[src/rtl/alu_pkg.sv]
// Shared encodings and elaboration helpers for the slice-serial ALU.
package alu_pkg;

    localparam logic [1:0] OP_ADD  = 2'b00;
    localparam logic [1:0] OP_NAND = 2'b01;
    localparam logic [1:0] OP_SUB  = 2'b10;
    localparam logic [1:0] OP_RSVD = 2'b11;

    localparam logic [1:0] COND_ALWAYS = 2'b00;
    localparam logic [1:0] COND_ZERO   = 2'b01;
    localparam logic [1:0] COND_CARRY  = 2'b10;
    localparam logic [1:0] COND_RSVD   = 2'b11;

    typedef enum logic [1:0] {
        IDLE = 2'd0,
        BUSY = 2'd1,
        DONE = 2'd2
    } state_e;

    function automatic int unsigned num_slices(input int unsigned width, input int unsigned slice);
        return (slice == 0) ? 1 : width / slice;
    endfunction

    function automatic logic slice_fits(input int unsigned width, input int unsigned slice);
        return (slice != 0) && ((width % slice) == 0);
    endfunction

    // Reserved condition code behaves as "always".
    function automatic logic cond_met(input logic [1:0] cnd, input logic c_flag, input logic z_flag);
        case (cnd)
            COND_ZERO:  return z_flag;
            COND_CARRY: return c_flag;
            default:    return 1'b1;
        endcase
    endfunction

    function automatic logic is_arith(input logic [1:0] opc);
        return (opc == OP_ADD) || (opc == OP_SUB);
    endfunction

endpackage

[src/rtl/alu_slice.sv]
// Combinational SLICE-bit ALU step; reused every BUSY cycle by the top level.
module alu_slice
    import alu_pkg::*;
#(
    parameter int unsigned SLICE = 4
) (
    input  logic [SLICE-1:0] a,
    input  logic [SLICE-1:0] b,
    input  logic             cin,
    input  logic [1:0]       op,
    output logic [SLICE-1:0] res,
    output logic             cout,
    output logic             res_zero
);

    logic [SLICE-1:0] w_b;
    logic [SLICE:0]   w_sum;

    // SUB is a + ~b with the chain carry seeded to 1 by the caller.
    always_comb begin
        w_b   = (op == OP_SUB) ? ~b : b;
        w_sum = {1'b0, a} + {1'b0, w_b} + {{SLICE{1'b0}}, cin};
        if (is_arith(op)) begin
            res  = w_sum[SLICE-1:0];
            cout = w_sum[SLICE];
        end else begin
            res  = ~(a & b);
            cout = cin;
        end
        res_zero = (res == '0);
    end

endmodule

[src/rtl/alu_multicycle.sv]
// Slice-serial ADD/NAND/SUB execute unit with architectural carry/zero flags
// and conditional execution checked at acceptance.
module alu_multicycle
    import alu_pkg::*;
#(
    parameter int unsigned WIDTH = 16,
    parameter int unsigned SLICE = 4
) (
    input  logic             clk,
    input  logic             reset,
    input  logic             start,
    input  logic [1:0]       op,
    input  logic [1:0]       cond,
    input  logic [WIDTH-1:0] in1,
    input  logic [WIDTH-1:0] in2,
    output logic             ready,
    output logic             done,
    output logic             wr_en,
    output logic [WIDTH-1:0] out,
    output logic             carry,
    output logic             zero,
    output logic             eq,
    output logic             neg
);

    localparam int unsigned NS    = num_slices(WIDTH, SLICE);
    localparam int unsigned CNT_W = (NS > 1) ? $clog2(NS) : 1;
    localparam int unsigned IDX_W = (WIDTH > 1) ? $clog2(WIDTH) : 1;

    generate
        if (!slice_fits(WIDTH, SLICE)) begin : g_bad_slice
            $error("alu_multicycle: WIDTH must be a non-zero multiple of SLICE");
        end
    endgenerate

    state_e             r_state;
    state_e             w_state_nxt;
    logic               w_accept;
    logic               w_last;

    logic [CNT_W-1:0]   r_cnt;
    logic [WIDTH-1:0]   r_a;
    logic [WIDTH-1:0]   r_b;
    logic [1:0]         r_op;
    logic               r_cin;
    logic               r_zacc;
    logic [WIDTH-1:0]   r_res;

    logic [WIDTH-1:0]   r_out;
    logic               r_carry;
    logic               r_zero;
    logic               r_eq;
    logic               r_wr_en;

    logic [IDX_W-1:0]   w_base;
    logic [SLICE-1:0]   w_a;
    logic [SLICE-1:0]   w_b;
    logic [SLICE-1:0]   w_slice_res;
    logic               w_cout;
    logic               w_slice_zero;
    logic [WIDTH-1:0]   w_res_nxt;

    always_ff @(posedge clk) begin
        if (reset) begin
            r_state <= IDLE;
        end else begin
            r_state <= w_state_nxt;
        end
    end

    // Condition is judged against the flag registers as they stand at acceptance.
    always_comb begin
        w_state_nxt = r_state;
        w_accept    = 1'b0;
        w_last      = 1'b0;
        case (r_state)
            IDLE: begin
                if (start) begin
                    w_accept = 1'b1;
                    if (cond_met(cond, r_carry, r_zero)) begin
                        w_state_nxt = BUSY;
                    end else begin
                        w_state_nxt = DONE;
                    end
                end
            end
            BUSY: begin
                if (r_cnt == CNT_W'(NS - 1)) begin
                    w_last      = 1'b1;
                    w_state_nxt = DONE;
                end
            end
            DONE: w_state_nxt = IDLE;
            default: w_state_nxt = IDLE;
        endcase
    end

    always_comb begin
        w_base    = IDX_W'(32'(r_cnt) * SLICE);
        w_a       = r_a[w_base +: SLICE];
        w_b       = r_b[w_base +: SLICE];
        w_res_nxt = r_res;
        w_res_nxt[w_base +: SLICE] = w_slice_res;
    end

    alu_slice #(
        .SLICE (SLICE)
    ) u_slice (
        .a        (w_a),
        .b        (w_b),
        .cin      (r_cin),
        .op       (r_op),
        .res      (w_slice_res),
        .cout     (w_cout),
        .res_zero (w_slice_zero)
    );

    // Operand capture and per-slice chain state.
    always_ff @(posedge clk) begin
        if (reset) begin
            r_cnt  <= '0;
            r_a    <= '0;
            r_b    <= '0;
            r_op   <= OP_ADD;
            r_cin  <= 1'b0;
            r_zacc <= 1'b0;
            r_res  <= '0;
        end else if (w_accept) begin
            r_a    <= in1;
            r_b    <= in2;
            r_op   <= op;
            r_cin  <= (op == OP_SUB);
            r_zacc <= 1'b1;
            r_cnt  <= '0;
        end else if (r_state == BUSY) begin
            r_res  <= w_res_nxt;
            r_cin  <= w_cout;
            r_zacc <= r_zacc & w_slice_zero;
            r_cnt  <= w_last ? '0 : r_cnt + CNT_W'(1);
        end
    end

    // Architectural state commits only on the last slice of an executed op.
    always_ff @(posedge clk) begin
        if (reset) begin
            r_out   <= '0;
            r_carry <= 1'b0;
            r_zero  <= 1'b0;
            r_eq    <= 1'b0;
            r_wr_en <= 1'b0;
        end else begin
            r_wr_en <= w_last;
            if (w_accept) begin
                r_eq <= (in1 == in2);
            end
            if (w_last) begin
                r_out  <= w_res_nxt;
                r_zero <= r_zacc & w_slice_zero;
                if (is_arith(r_op)) begin
                    r_carry <= w_cout;
                end
            end
        end
    end

    assign ready = (r_state == IDLE);
    assign done  = (r_state == DONE);
    assign wr_en = r_wr_en;
    assign out   = r_out;
    assign carry = r_carry;
    assign zero  = r_zero;
    assign eq    = r_eq;
    assign neg   = r_out[WIDTH-1];

endmodule

[config.mk]
export PLATFORM = ihp-sg13g2
export DESIGN_NAME = alu_multicycle
export DESIGN_NICKNAME = d
export VERILOG_FILES = /design/src/rtl/alu_pkg.sv /design/src/rtl/alu_slice.sv /design/src/rtl/alu_multicycle.sv
export SDC_FILE = /design/constraint.sdc
export NUM_CORES = 1
export LEC_CHECK = 0
export BUFFER_PORTS_ARGS = -buffer_cell sg13g2_buf_2
export CORE_UTILIZATION = 38
export DETAILED_ROUTE_END_ITERATION = 16
export SETUP_SLACK_MARGIN = 0.15
export SLEW_MARGIN = 20
export SYNTH_ARGS = -nofsm -noshare
export SYNTH_HDL_FRONTEND = slang
export SYNTH_SLANG_ARGS = --single-unit
[constraint.sdc]
create_clock -name clk -period 1.96 [get_ports clk]
set_input_delay 0.098 -clock clk [delete_from_list [all_inputs] [get_ports clk]]
set_output_delay 0.098 -clock clk [all_outputs]
set_load 0.02 [all_outputs]
==> metrics.md, run 1 <==
| Metric | Value |
|---|---|
| DRT iter0 DRCs | `230` |
| PortBufs | `61` |
| Cell area after layout | `9794 um2` |
| TritonCTS Buffers | `17` |
| Critical path fanouts, max | `6` |
| Wire length on Metal4 | `572 um` |
| Vias after detailed routing | `3780` |
| Status | `finished, violations left` |
| Wl on Metal2 | `8344 um` |
| Register-to-Register Setup Slack | `200 ps` |
| CP endpoint kind | `register` |
| Critical Path AT | `1930 ps` |
| Syn Area/Cell | `15.86 um2` |
| Number of global-route vias before repair | `3951` |
| Worst Setup Slack, final | `200.2 ps` |
| Initial antenna violation count | `0` |
| Max-fanout violation count | `1` |
| # setup viols final | `0` |
| Fin. Hold Viols | `0` |
| Top Layer Used | `Metal4` |
| DRC viols | `0` |
| Synth top area cells | `dfrbpq_1, nand2_1, a21oi_1, mux4_1, buf_1` |
| CP bufs+invs | `1` |
| Placed cell area | `8511 um2` |
| Worst vdd ir | `6992 uV` |
| Post-Syn Area | `7484 um2` |
| Worst path top cell family by delay | `multiplexers` |
| Worst Tran Pin Value | `299.4 ps` |
| TritonCTS clock tree | `done` |
| CP max-delay cell | `mux4_1` |
| Hold path cells | `3` |
| Area share of the largest cell type after synthesis | `47.13%` |
| CTS Buffer Depth | `2` |
| Clk root buf | `buf_8` |
| Synth Register Bits | `72` |
| Core Rows | `36` |
| Reg-to-reg startpoint | `r_cnt[0]$_SDFFE_PP0P_` |
| Netlist cell types | `35` |
| Die footprint | `30740 um2` |
| R2R depth | `9` |
| Largest net degree at the start of global routing | `17` |
| Critical path required time | `2130 ps` |
| Failing checks | `max-fanout violations` |
| Ports | `62` |
| Setup Skew | `10.15 ps` |
| Max-Cap Viols | `0` |
| Htree depth | `4` |
| # nets final | `705` |
| Synth warn | `1` |
| Share of the core filled with cells | `51.53%` |
| R2R Path End | `r_res[3]$_SDFFE_PP0P_` |
| First-pass DRT Iterations | `4` |
| Post-synthesis compound-gate area fraction | `12.17%` |
| Simple logic cell fraction of the synthesized area | `23.54%` |
| Global route overflow | `0` |
| Max frequency | `0.5683 GHz` |
| Synth Flop Type | `dfrbpq_1` |
| Slew HR | `88.06%` |
| Crit path kind | `reg2reg` |
| Metal3 wire length | `6338 um` |
| Total GRT Usage | `6.916%` |
| Commonest cells in the netlist | `nand2_1, dfrbpq_1, a21oi_1` |
| Share of layout cells above drive strength 1 | `14.43%` |
| CP cell instances | `mux4_1 -> xnor2_1 -> a21oi_2 -> and4_2 -> mux2_1 -> o21ai_1 -> buf_2 -> nand4_1 -> a21oi_1` |
| Worst hold path class | `in2reg` |
| Vias per cell | `5.625` |
| Minimum clock period | `1760 ps` |
| XOR/XNOR share of the synthesized area | `4.849%` |
| Worst skew pair latency | `290 ps` |
| Largest family of logic cells by synthesized area | `simple AND/OR/NAND/NOR gates` |
| CP startpoint | `r_cnt[0]$_SDFFE_PP0P_` |
| Sequential-to-total area share from yosys stat | `47.13%` |
| Dpl hpwl | `11880 um` |
| Placer congestion estimate | `0.4877` |
| Pins Over Slew Limit | `0` |
| Ant diodes | `0` |
| CTS clk-pin slew, worst paths | `30 ps` |
| Fin crit share | `89.78%` |
| Clock Sinks | `72` |
| Die H | `175.3 um` |
| Mux cell area share after synthesis | `6.255%` |
| Area grow syn2layout | `30.86%` |
| Die width | `175.3 um` |
| Average wire per standard cell | `22.70 um` |
| ANT nets after route | `0` |
| RSZ-0062 raised after global routing | `true` |
| Largest area contributor in the netlist | `dfrbpq_1` |
| Count leader, synth | `nand2_1` |
| HP Start | `in1[13]` |
| Leakage | `629.0 nW` |
| # Taps | `0` |
| Pre-CTS setup slack | `-17.50 ps` |
| Syn Inst Count | `472` |
| First-pass GRT wire length | `24620 um` |
| Startpoint Class | `register` |
| Pwr dens | `441.8 nW/um2` |
| Effective utilization at floorplan | `39.38%` |
| Max incr delay on CP | `300 ps` |
| Core ar. | `19010 um2` |
| Final wirelength | `15250 um` |
| Hold EP | `r_a[13]$_SDFFE_PP0P_` |
-- routing by layer --
layer | up-vias | track usage, %
Metal3 | 90 | 10.48
Metal1 | 1988 | -
Metal5 | - | 0
Metal2 | 1702 | 17.73
Metal4 | 0 | 0.3087
-- flip-flops by register name (all words and copies together), names as in the netlist, 2 cells and up --
signal,cells
r_state,2
r_res,12
out,16
r_b,16
r_op,2
r_a,16
r_cnt,2
-- area by class of cell --
cell class	count	area, um2
fill	1102	9214
clock buffer	17	749.3
inverter	9	48.99
multi-input combinational	348	3520
tie	72	522.5
sequential	72	3529
clock inverter	8	43.55
timing repair buffer	146	1381
-- through the flow --
| stage | hold slack (ps) | instances | setup TNS [ps] | total power, mW |
|---|---|---|---|---|
| after CTS | 0.1066 | 653 | 0 | 4.321 |
| after detailed placement | 287.2 | 611 | -26.00 | 2.541 |
| after global routing | 2.719 | 672 | 0 | 4.474 |
| final | 0.8253 | 672 | 0 | 4.327 |
| after global placement | 283.8 | 611 | 0 | 2.533 |
| after floorplan | 184.4 | 543 | 0 | 2.423 |
-- kinds of logic (layout without fill, tap and decap cells) --
logic type             after synthesis  after routing
AND/OR/NAND/NOR                    212            212
XOR/XNOR                            25             25
AO/OA/AOI/OAI                       94             94
flip-flops                          72             72
other                                1             72
buffers and inverters               51            180
multiplexers                        17             17
-- worst register-to-register path, delay by kind of cell (launching register included) --
family / cells / stage delay (ps)
simple gates: 2 / 360
flops: 1 / 240
compound gates: 3 / 290
xor+xnor: 1 / 140
buf+inv: 1 / 120
mux: 2 / 480
-- where the power goes --
group | internal (mW) | switching (mW)
sequential | 2.07 | 0.0302
clock | 1.23 | 0.502
combinational | 0.225 | 0.268
total | 3.53 | 0.800
-- layout by cell type (no fill, tap or decap), drive strengths merged --
cell and n:
nor4 5, nand3 7, nor2b 9, mux4 8, nand3b 3, and4 1
tiehi 72, a22oi 2, or2 3, a21oi 66, or3 4, o21ai 16
nand4 10, dfrbpq 72, nand2b 6, and3 2, buf 146, nor2 22
and2 5, xnor2 10, inv 17, dlygate4sd3 17, mux2 9, xor2 15
a21o 3, nand2 126, nor3 6, a221oi 7, or4 3
-- how the worst max path moves through the flow --
| stage | to | cells past startpoint |
|---|---|---|
| finish | r_res[3]$_SDFFE_PP0P_ | 9 |
| CTS | r_cin$_SDFFE_PP0P_ | 9 |
| floorplan | r_res[3]$_SDFFE_PP0P_ | 11 |
| detailed placement | r_zacc$_SDFFE_PP0P_ | 11 |
| global placement | r_res[1]$_SDFFE_PP0P_ | 9 |
| global route | r_res[3]$_SDFFE_PP0P_ | 10 |
-- repair_timing --
action	in CTS	in global routing
setup endpoints to repair	15	16
gates resized for setup	4	12
hold buffers	16	1
setup buffers	1	18
cloned	0	0
pin swaps	1	10
hold endpoints to repair	16	1
Note: power is estimated with default switching activity, not from simulation.
==> inputs of run 2 (changes only) <==
--- a/config.mk
+++ b/config.mk
@@ -5,8 +5,10 @@
 export SDC_FILE = /design/constraint.sdc
 export NUM_CORES = 1
 export LEC_CHECK = 0
-export BUFFER_PORTS_ARGS = -buffer_cell sg13g2_buf_2
+export ABC_AREA = 1
+export BUFFER_PORTS_ARGS = -buffer_cell sg13g2_buf_4
 export CORE_UTILIZATION = 38
+export CTS_CLUSTER_DIAMETER = 30
 export DETAILED_ROUTE_END_ITERATION = 16
 export SETUP_SLACK_MARGIN = 0.15
 export SLEW_MARGIN = 20
==> run 2 against run 1 <==
  * Sequential power increased by 4%
  * Utilization is 0.37 points higher
  * Critical endpoint is now zero$_SDFFE_PP0P_
  * Global-route usage increased by 0.11 points
  * Largest cell class unchanged
  * Hold slack better by 11 ps
  * The run still ends with max-fanout violations unresolved
==> metrics.md, run 2 <==
| Metric | Value |
|---|---|
| Status | `finished, violations left` |
| Failing checks | `max-fanout violations` |
| CTS Buffer Depth | `2 (unchanged)` |
| Startpoint Class | `register` |
| Wl on Metal2 | `8473 um (+1.5%)` |
| First-pass DRT Iterations | `4 (unchanged)` |
| CTS clk-pin slew, worst paths | `30 ps (about the same)` |
| Register-to-Register Setup Slack | `290 ps (+90 ps)` |
| Critical path fanouts, max | `7 (+1)` |
| Pins Over Slew Limit | `0 (unchanged)` |
| Vias after detailed routing | `3517 (-7.0%)` |
| Final wirelength | `14420 um (-5.5%)` |
| Synth top area cells | `dfrbpq_1, o21ai_1, a21oi_1, nand2_1, inv_1` |
| Worst hold path class | `in2reg` |
| Netlist cell types | `31 (-11%)` |
| Filler instances | `1051 (-4.6%)` |
| Setup_tns | `0 ps (unchanged)` |
| Htree depth | `4 (unchanged)` |
| Largest area contributor in the netlist | `dfrbpq_1` |
| Slew HR | `88.28% (+0.22 points)` |
| Average wire per standard cell | `21.68 um (-4.5%)` |
| Worst Setup Slack, final | `294.0 ps (+93.77 ps)` |
| Worst skew pair latency | `330 ps (+40 ps)` |
| Placer congestion estimate | `0.4660 (-4.4%)` |
| Die H | `170.7 um (-2.7%)` |
| Critical path required time | `2160 ps (+30 ps)` |
| Post-Syn Area | `6996 um2 (-6.5%)` |
| Minimum clock period | `1666 ps (-93.78 ps)` |
| Fin. Hold Viols | `0 (unchanged)` |
| CP endpoint kind | `register` |
| Core Rows | `35 (-2.8%)` |
| Max frequency | `0.6002 GHz (+5.6%)` |
| Core ar. | `17910 um2 (-5.8%)` |
| DRT iter0 DRCs | `145 (-37%)` |
| R2R depth | `15 (+6)` |
| Ant diodes | `0 (unchanged)` |
| ANT nets after route | `0 (unchanged)` |
| Leakage | `590.2 nW (-6.2%)` |
| Clk root buf | `buf_4` |
| Vias per cell | `5.289 (-6.0%)` |
| HP Start | `in2[4]` |
| # setup viols final | `0 (unchanged)` |
| Total GRT Usage | `7.027% (+0.11 points)` |
| Commonest cells in the netlist | `dfrbpq_1, o21ai_1, a21oi_1` |
| Share of layout cells above drive strength 1 | `16.54% (+2.1 points)` |
| Syn Area/Cell | `14.85 um2 (-6.3%)` |
| Reg-to-reg startpoint | `r_cnt[0]$_SDFFE_PP0P_` |
| Wire length on Metal4 | `297 um (-48%)` |
| First-pass GRT wire length | `23050 um (-6.4%)` |
| Area share of the largest cell type after synthesis | `50.42% (+3.3 points)` |
| Critical Path AT | `1870 ps (-60 ps)` |
| Cell area after layout | `9293 um2 (-5.1%)` |
| Setup Skew | `6.753 ps (-3.394 ps)` |
| Placed cell area | `8408 um2 (-1.2%)` |
| Dpl hpwl | `11450 um (-3.6%)` |
| Hold EP | `r_b[4]$_SDFFE_PP0P_` |
| PortBufs | `61 (unchanged)` |
| Pre-CTS setup slack | `80.56 ps (+98.06 ps)` |
| Crit path kind | `reg2reg` |
| Global route overflow | `0 (unchanged)` |
| Syn Inst Count | `471 (-0.21%)` |
| RSZ-0062 raised after global routing | `false` |
| Register area | `3531 um2 (about the same)` |
| Most frequent cells in the layout | `o21ai_1, tiehi, dfrbpq_1` |
| Synth Flop Type | `dfrbpq_1` |
| Number of global-route vias before repair | `3567 (-9.7%)` |
| Max-Cap Viols | `0 (unchanged)` |
| DRC viols | `0 (unchanged)` |
| Ports | `62 (unchanged)` |
| Largest net degree at the start of global routing | `17 (unchanged)` |
| Synth Register Bits | `72 (unchanged)` |
| Worst vdd ir | `5014 uV (-28%)` |
| Fin crit share | `85.00% (-4.8 points)` |
| Pwr dens | `406.3 nW/um2 (-8.0%)` |
| Synth warn | `1 (unchanged)` |
| Sequential-to-total area share from yosys stat | `50.42% (+3.3 points)` |
| Die width | `170.7 um (-2.7%)` |
| TritonCTS Buffers | `17 (unchanged)` |
| Area grow syn2layout | `32.83%` |
| TritonCTS clock tree | `done` |
| Worst Tran Pin Value | `293.8 ps (-5.549 ps)` |
| Initial antenna violation count | `0 (unchanged)` |
| R2R Path End | `zero$_SDFFE_PP0P_` |
| Die footprint | `29140 um2 (-5.2%)` |
| # nets final | `698 (-0.99%)` |
| Effective utilization at floorplan | `39.07% (-0.31 points)` |
| Hold path cells | `3 (unchanged)` |
| Footprint of the multi-input gates | `2889 um2 (-18%)` |
| # Taps | `0 (unchanged)` |
| Clock Sinks | `72 (unchanged)` |
| Metal3 wire length | `5647 um (-11%)` |
| Hold slack | `11.35 ps (+10.53 ps)` |
| Max-fanout violation count | `1 (unchanged)` |
[run 2: cell count changes after synthesis, sizes merged, moves of 5 or more]
cell,change
o21ai,+56
nand3,+11
a22oi,+8
nand4,-9
nor2,+7
nor2b,+5
mux2,-9
buf,-15
nand2,-64
a21oi,-5
a221oi,-7
inv,+52
mux4,-8
[run 2: cell families after synthesis]
kind of cell / synth area share [%]
and+or+nand+nor: 17.79
AOI/OAI and AO/OA: 19.06
buffers and inverters: 8.273
DFF: 50.42
xor gates and xnor gates: 4.357
other: 0.1037
[run 2: metal layers]
layer	share of wire [%]	GRT usage [%]
Metal2	59	18.94
Metal5	0	0
Metal4	2.1	0
Metal3	39	10.14
[run 2: report_power, final]
group          switching [mW]  internal (mW)  total (mW)
Combinational           0.336          0.236       0.572
Sequential             0.0427           2.14        2.18
Clock                   0.396          0.627        1.02
Total                   0.774           3.00        3.78
[run 2: worst max-delay path by stage]
| stage | start | to | cells past startpoint |
|---|---|---|---|
| final | r_cnt[0]$_SDFFE_PP0P_ | zero$_SDFFE_PP0P_ | 15 |
| after global routing | r_cnt[0]$_SDFFE_PP0P_ | zero$_SDFFE_PP0P_ | 15 |
| after CTS | r_cnt[0]$_SDFFE_PP0P_ | zero$_SDFFE_PP0P_ | 15 |
| after detailed placement | r_cnt[1]$_SDFFE_PP0P_ | zero$_SDFFE_PP0P_ | 15 |
| after global placement | r_cnt[1]$_SDFFE_PP0P_ | zero$_SDFFE_PP0P_ | 15 |
| after floorplan | r_cnt[0]$_SDFFE_PP0P_ | zero$_SDFFE_PP0P_ | 16 |
[run 2: critical path, stage by stage (launching register included)]
cell	delay (ps)
dfrbpq_2	230
buf_2	130
nand2_2	110
inv_2	80
a22oi_1	70
nand2_1	70
xnor2_1	120
nor2_1	60
inv_1	60
nand2_1	80
nor2_1	70
nand2b_1	80
nand2b_2	130
nor3_2	100
nand2_2	70
o21ai_1	90
[run 2: final cells by class]
type                            instances  area share [%]
Sequential cell                        72           37.99
Multi-Input combinational cell        310           31.08
Tie cell                               72           5.623
Clock buffer                           17           4.217
Timing Repair Buffer                  125           16.99
Clock inverter                          8          0.4686
Inverter                               61           3.631
[run 2: metrics by stage]
| step | utilization (%) | power, mW | cells |
|---|---|---|---|
| CTS | 51.43 | 3.792 | 658 |
| global placement | 46.95 | 2.715 | 611 |
| floorplan | - | 2.554 | 542 |
| global route | 51.89 | 3.938 | 665 |
| detailed placement | 46.95 | 2.729 | 611 |
| finish | 51.89 | 3.776 | 665 |
[run 2: repair_timing]
item	in CTS	in global routing
endpoints found under the setup margin	7	25
pin swaps	0	3
hold buffers	22	1
endpoints found under the hold margin	23	1
setup buffers	0	6
resized for setup	3	6
==> inputs of run 3 (changes only) <==
--- a/config.mk
+++ b/config.mk
@@ -5,7 +5,7 @@
 export SDC_FILE = /design/constraint.sdc
 export NUM_CORES = 1
 export LEC_CHECK = 0
-export ABC_AREA = 1
+export ABC_AREA = 0
 export BUFFER_PORTS_ARGS = -buffer_cell sg13g2_buf_4
 export CORE_UTILIZATION = 38
 export CTS_CLUSTER_DIAMETER = 30
==> constraint.sdc (replaced) <==
create_clock -name clk -period 1.7 [get_ports clk]
set_input_delay 0.085 -clock clk [delete_from_list [all_inputs] [get_ports clk]]
set_output_delay 0.085 -clock clk [all_outputs]
set_load 0.02 [all_outputs]
==> run 3 against run 2 <==
  * Largest power group unchanged
  * Critical path depth shrank 5
  * First-iteration DRC count rose by 45%
  * Total power up 35%
  * Clock power grew 96%
  * The flow finishes with violations (max-fanout violations, negative setup slack)
==> metrics.md, run 3 (synthesis gave the netlist of run 1 again) <==
| Metric | Value |
|---|---|
| Status | `finished, violations left` |
| Failing checks | `max-fanout violations, negative setup slack` |
| Switching power | `949.6 uW (+23%)` |
| Share of power burned in the clock network | `39.2% (+12 points)` |
| Vias per cell | `5.542 (+4.8%)` |
| Slew HR | `89.22% (+0.94 points)` |
| Placed cell area | `9092 um2 (+8.1%)` |
| TritonCTS Buffers | `17 (unchanged)` |
| CTS Buffer Depth | `2 (unchanged)` |
| Register-to-Register Setup Slack | `-100 ps (-400 ps)` |
| Ports | `62 (unchanged)` |
| CP bufs+invs | `2 (-1)` |
| Fin crit share | `106.1% (+21 points)` |
| ANT nets after route | `0 (unchanged)` |
| Worst path top cell family by delay | `multiplexers` |
| Ant diodes | `0 (unchanged)` |
| DRT iter0 DRCs | `210 (+45%)` |
| CP cell instances | `buf_8 -> mux4_1 -> and2_1 -> or4_1 -> nand3_1 -> mux2_1 -> a221oi_1 -> buf_4 -> mux2_1 -> nor2b_2` |
| Area grow syn2layout | `43.25%` |
| Clock Sinks | `72 (unchanged)` |
| Dpl hpwl | `12300 um (+7.4%)` |
| Pwr dens | `475.8 nW/um2 (+17%)` |
| Die H | `175.3 um (+2.7%)` |
| Largest net degree at the start of global routing | `17 (unchanged)` |
| CP endpoint kind | `register` |
| Total GRT Usage | `7.326% (+0.30 points)` |
| # Taps | `0 (unchanged)` |
| # nets final | `745 (+6.7%)` |
| Fin. Hold Viols | `0 (unchanged)` |
| Setup Skew | `7.890 ps (+1.137 ps)` |
| Worst Setup Slack, final | `-103.5 ps (-397.5 ps)` |
| Share of layout cells above drive strength 1 | `17.98% (+1.4 points)` |
| Max frequency | `0.5545 GHz (-7.6%)` |
| Placer congestion estimate | `0.4944 (+6.1%)` |
| Most common cell after layout, fill and taps aside | `nand2_1` |
| Worst Tran Pin Value | `270.3 ps (-23.52 ps)` |
| TritonCTS clock tree | `done` |
| Effective utilization at floorplan | `39.38% (+0.31 points)` |
| Critical path required time | `1870 ps (-290 ps)` |
| Core ar. | `19010 um2 (+6.1%)` |
| Total power | `5.102 mW (+35%)` |
| Number of global-route vias before repair | `4028 (+13%)` |
| Cell area after layout | `10720 um2 (+15%)` |
| CTS clk-pin slew, worst paths | `30 ps (about the same)` |
| Switching share of power | `18.61% (-1.9 points)` |
| DRC viols | `0 (unchanged)` |
| Max-fanout violation count | `1 (unchanged)` |
| Crit path kind | `reg2reg` |
| Final wirelength | `16300 um (+13%)` |
| Startpoint Class | `register` |
| Most frequent cells in the layout | `nand2_1, tiehi, dfrbpq_1` |
| Average wire per standard cell | `22.90 um (+5.6%)` |
| Worst vdd ir | `6141 uV (+22%)` |
| Hold slack | `6.291 ps (-5.064 ps)` |
| Htree depth | `4 (unchanged)` |
| Critical Path AT | `1970 ps (+100 ps)` |
| Most used cell, CP | `mux2_1` |
| RSZ-0062 raised after global routing | `true` |
| Worst hold path class | `in2reg` |
| PortBufs | `61 (unchanged)` |
| Leakage | `602.4 nW (+2.1%)` |
| # setup viols final | `16 (+16)` |
| Fraction of power consumed by sequential logic | `47.4% (-10 points)` |
| Combinational share of power | `13.4% (-1.7 points)` |
| Critical path fanouts, max | `6 (-1)` |
| Vias after detailed routing | `3946 (+12%)` |
| Die footprint | `30740 um2 (+5.5%)` |
| First-pass DRT Iterations | `4 (unchanged)` |
| First-pass GRT wire length | `25840 um (+12%)` |
| Max-Cap Viols | `0 (unchanged)` |
| Internal power | `4.151 mW (+38%)` |
| CP max-delay cell | `mux4_1` |
| Core Rows | `36 (+2.9%)` |
| Worst skew pair latency | `290 ps (-40 ps)` |
| Pins Over Slew Limit | `0 (unchanged)` |
| Clk root buf | `buf_8` |
| Max incr delay on CP | `260 ps (+30 ps)` |
| Global route overflow | `0 (unchanged)` |
| Minimum clock period | `1803 ps (+137.5 ps)` |
| Die width | `175.3 um (+2.7%)` |
| Initial antenna violation count | `0 (unchanged)` |
## run 3: cell types whose count changed in the layout (fill, tap and decap cells not counted), moves of 8 or more
cell	change
mux2_1	+9
nand3_1	-11
a22oi_1	-8
dlygate4sd3_1	+12
o21ai_1	-56
buf_16	+16
inv_1	-50
buf_8	-11
buf_2	+13
nand4_1	+9
nand2_1	+66
mux4_1	+8
buf_1	+30
## run 3: stage by stage
step                      setup WS (ps)  util, %  std cells  setup TNS, ps
after floorplan                   55.69        -        543              0
after global placement           -81.51    47.83        634         -366.2
after detailed placement         -109.9    47.83        634         -859.2
after CTS                        -91.43    55.45        704         -495.6
after global routing             -207.8    56.41        712          -2787
final                            -103.5    56.41        712          -1199
## run 3: layout make-up
class	instances	area [um2]
Tie cell	72	522.5
Timing Repair Buffer	186	2234
Clock buffer	17	749.3
Fill cell	992	8286
Sequential cell	72	3529
Clock inverter	8	43.55
Multi-Input combinational cell	348	3593
Inverter	9	50.80
## run 3: power groups by stage
stage	registers [mW]	logic, mW	clock network (mW)
floorplan	2.42	0.376	0
global placement	2.44	0.536	0
detailed placement	2.44	0.546	0
CTS	2.42	0.616	2.02
global route	2.42	0.746	2.10
finish	2.42	0.683	2.00
## run 3: layer usage
layer	vias up	routed length, um	GRT usage, %
Metal5	-	0	0
Metal4	0	493	0.1470
Metal3	80	6661	10.68
Metal2	1795	9149	19.51
Metal1	2071	-	-
## run 3: path summary, 6_finish.rpt
kind / from / endpoint / cells past startpoint
setup / recovery: r_cnt[0]$_SDFFE_PP0P_ / r_res[2]$_SDFFE_PP0P_ / 10
hold / removal: reset / r_cnt[0]$_SDFFE_PP0P_ / 2
setup reg to reg: r_cnt[0]$_SDFFE_PP0P_ / r_res[2]$_SDFFE_PP0P_ / 10
hold reg to reg: r_a[1]$_SDFFE_PP0P_ / r_a[1]$_SDFFE_PP0P_ / 2
## run 3: what timing repair did
item                       4_1_cts  5_1_grt
setup endpoints to repair       16       25
cloned                           0        0
pin swaps                       22       10
hold endpoints to repair        36        0
resized for setup                4       30
hold buffers                    35        0
setup buffers                   10        8
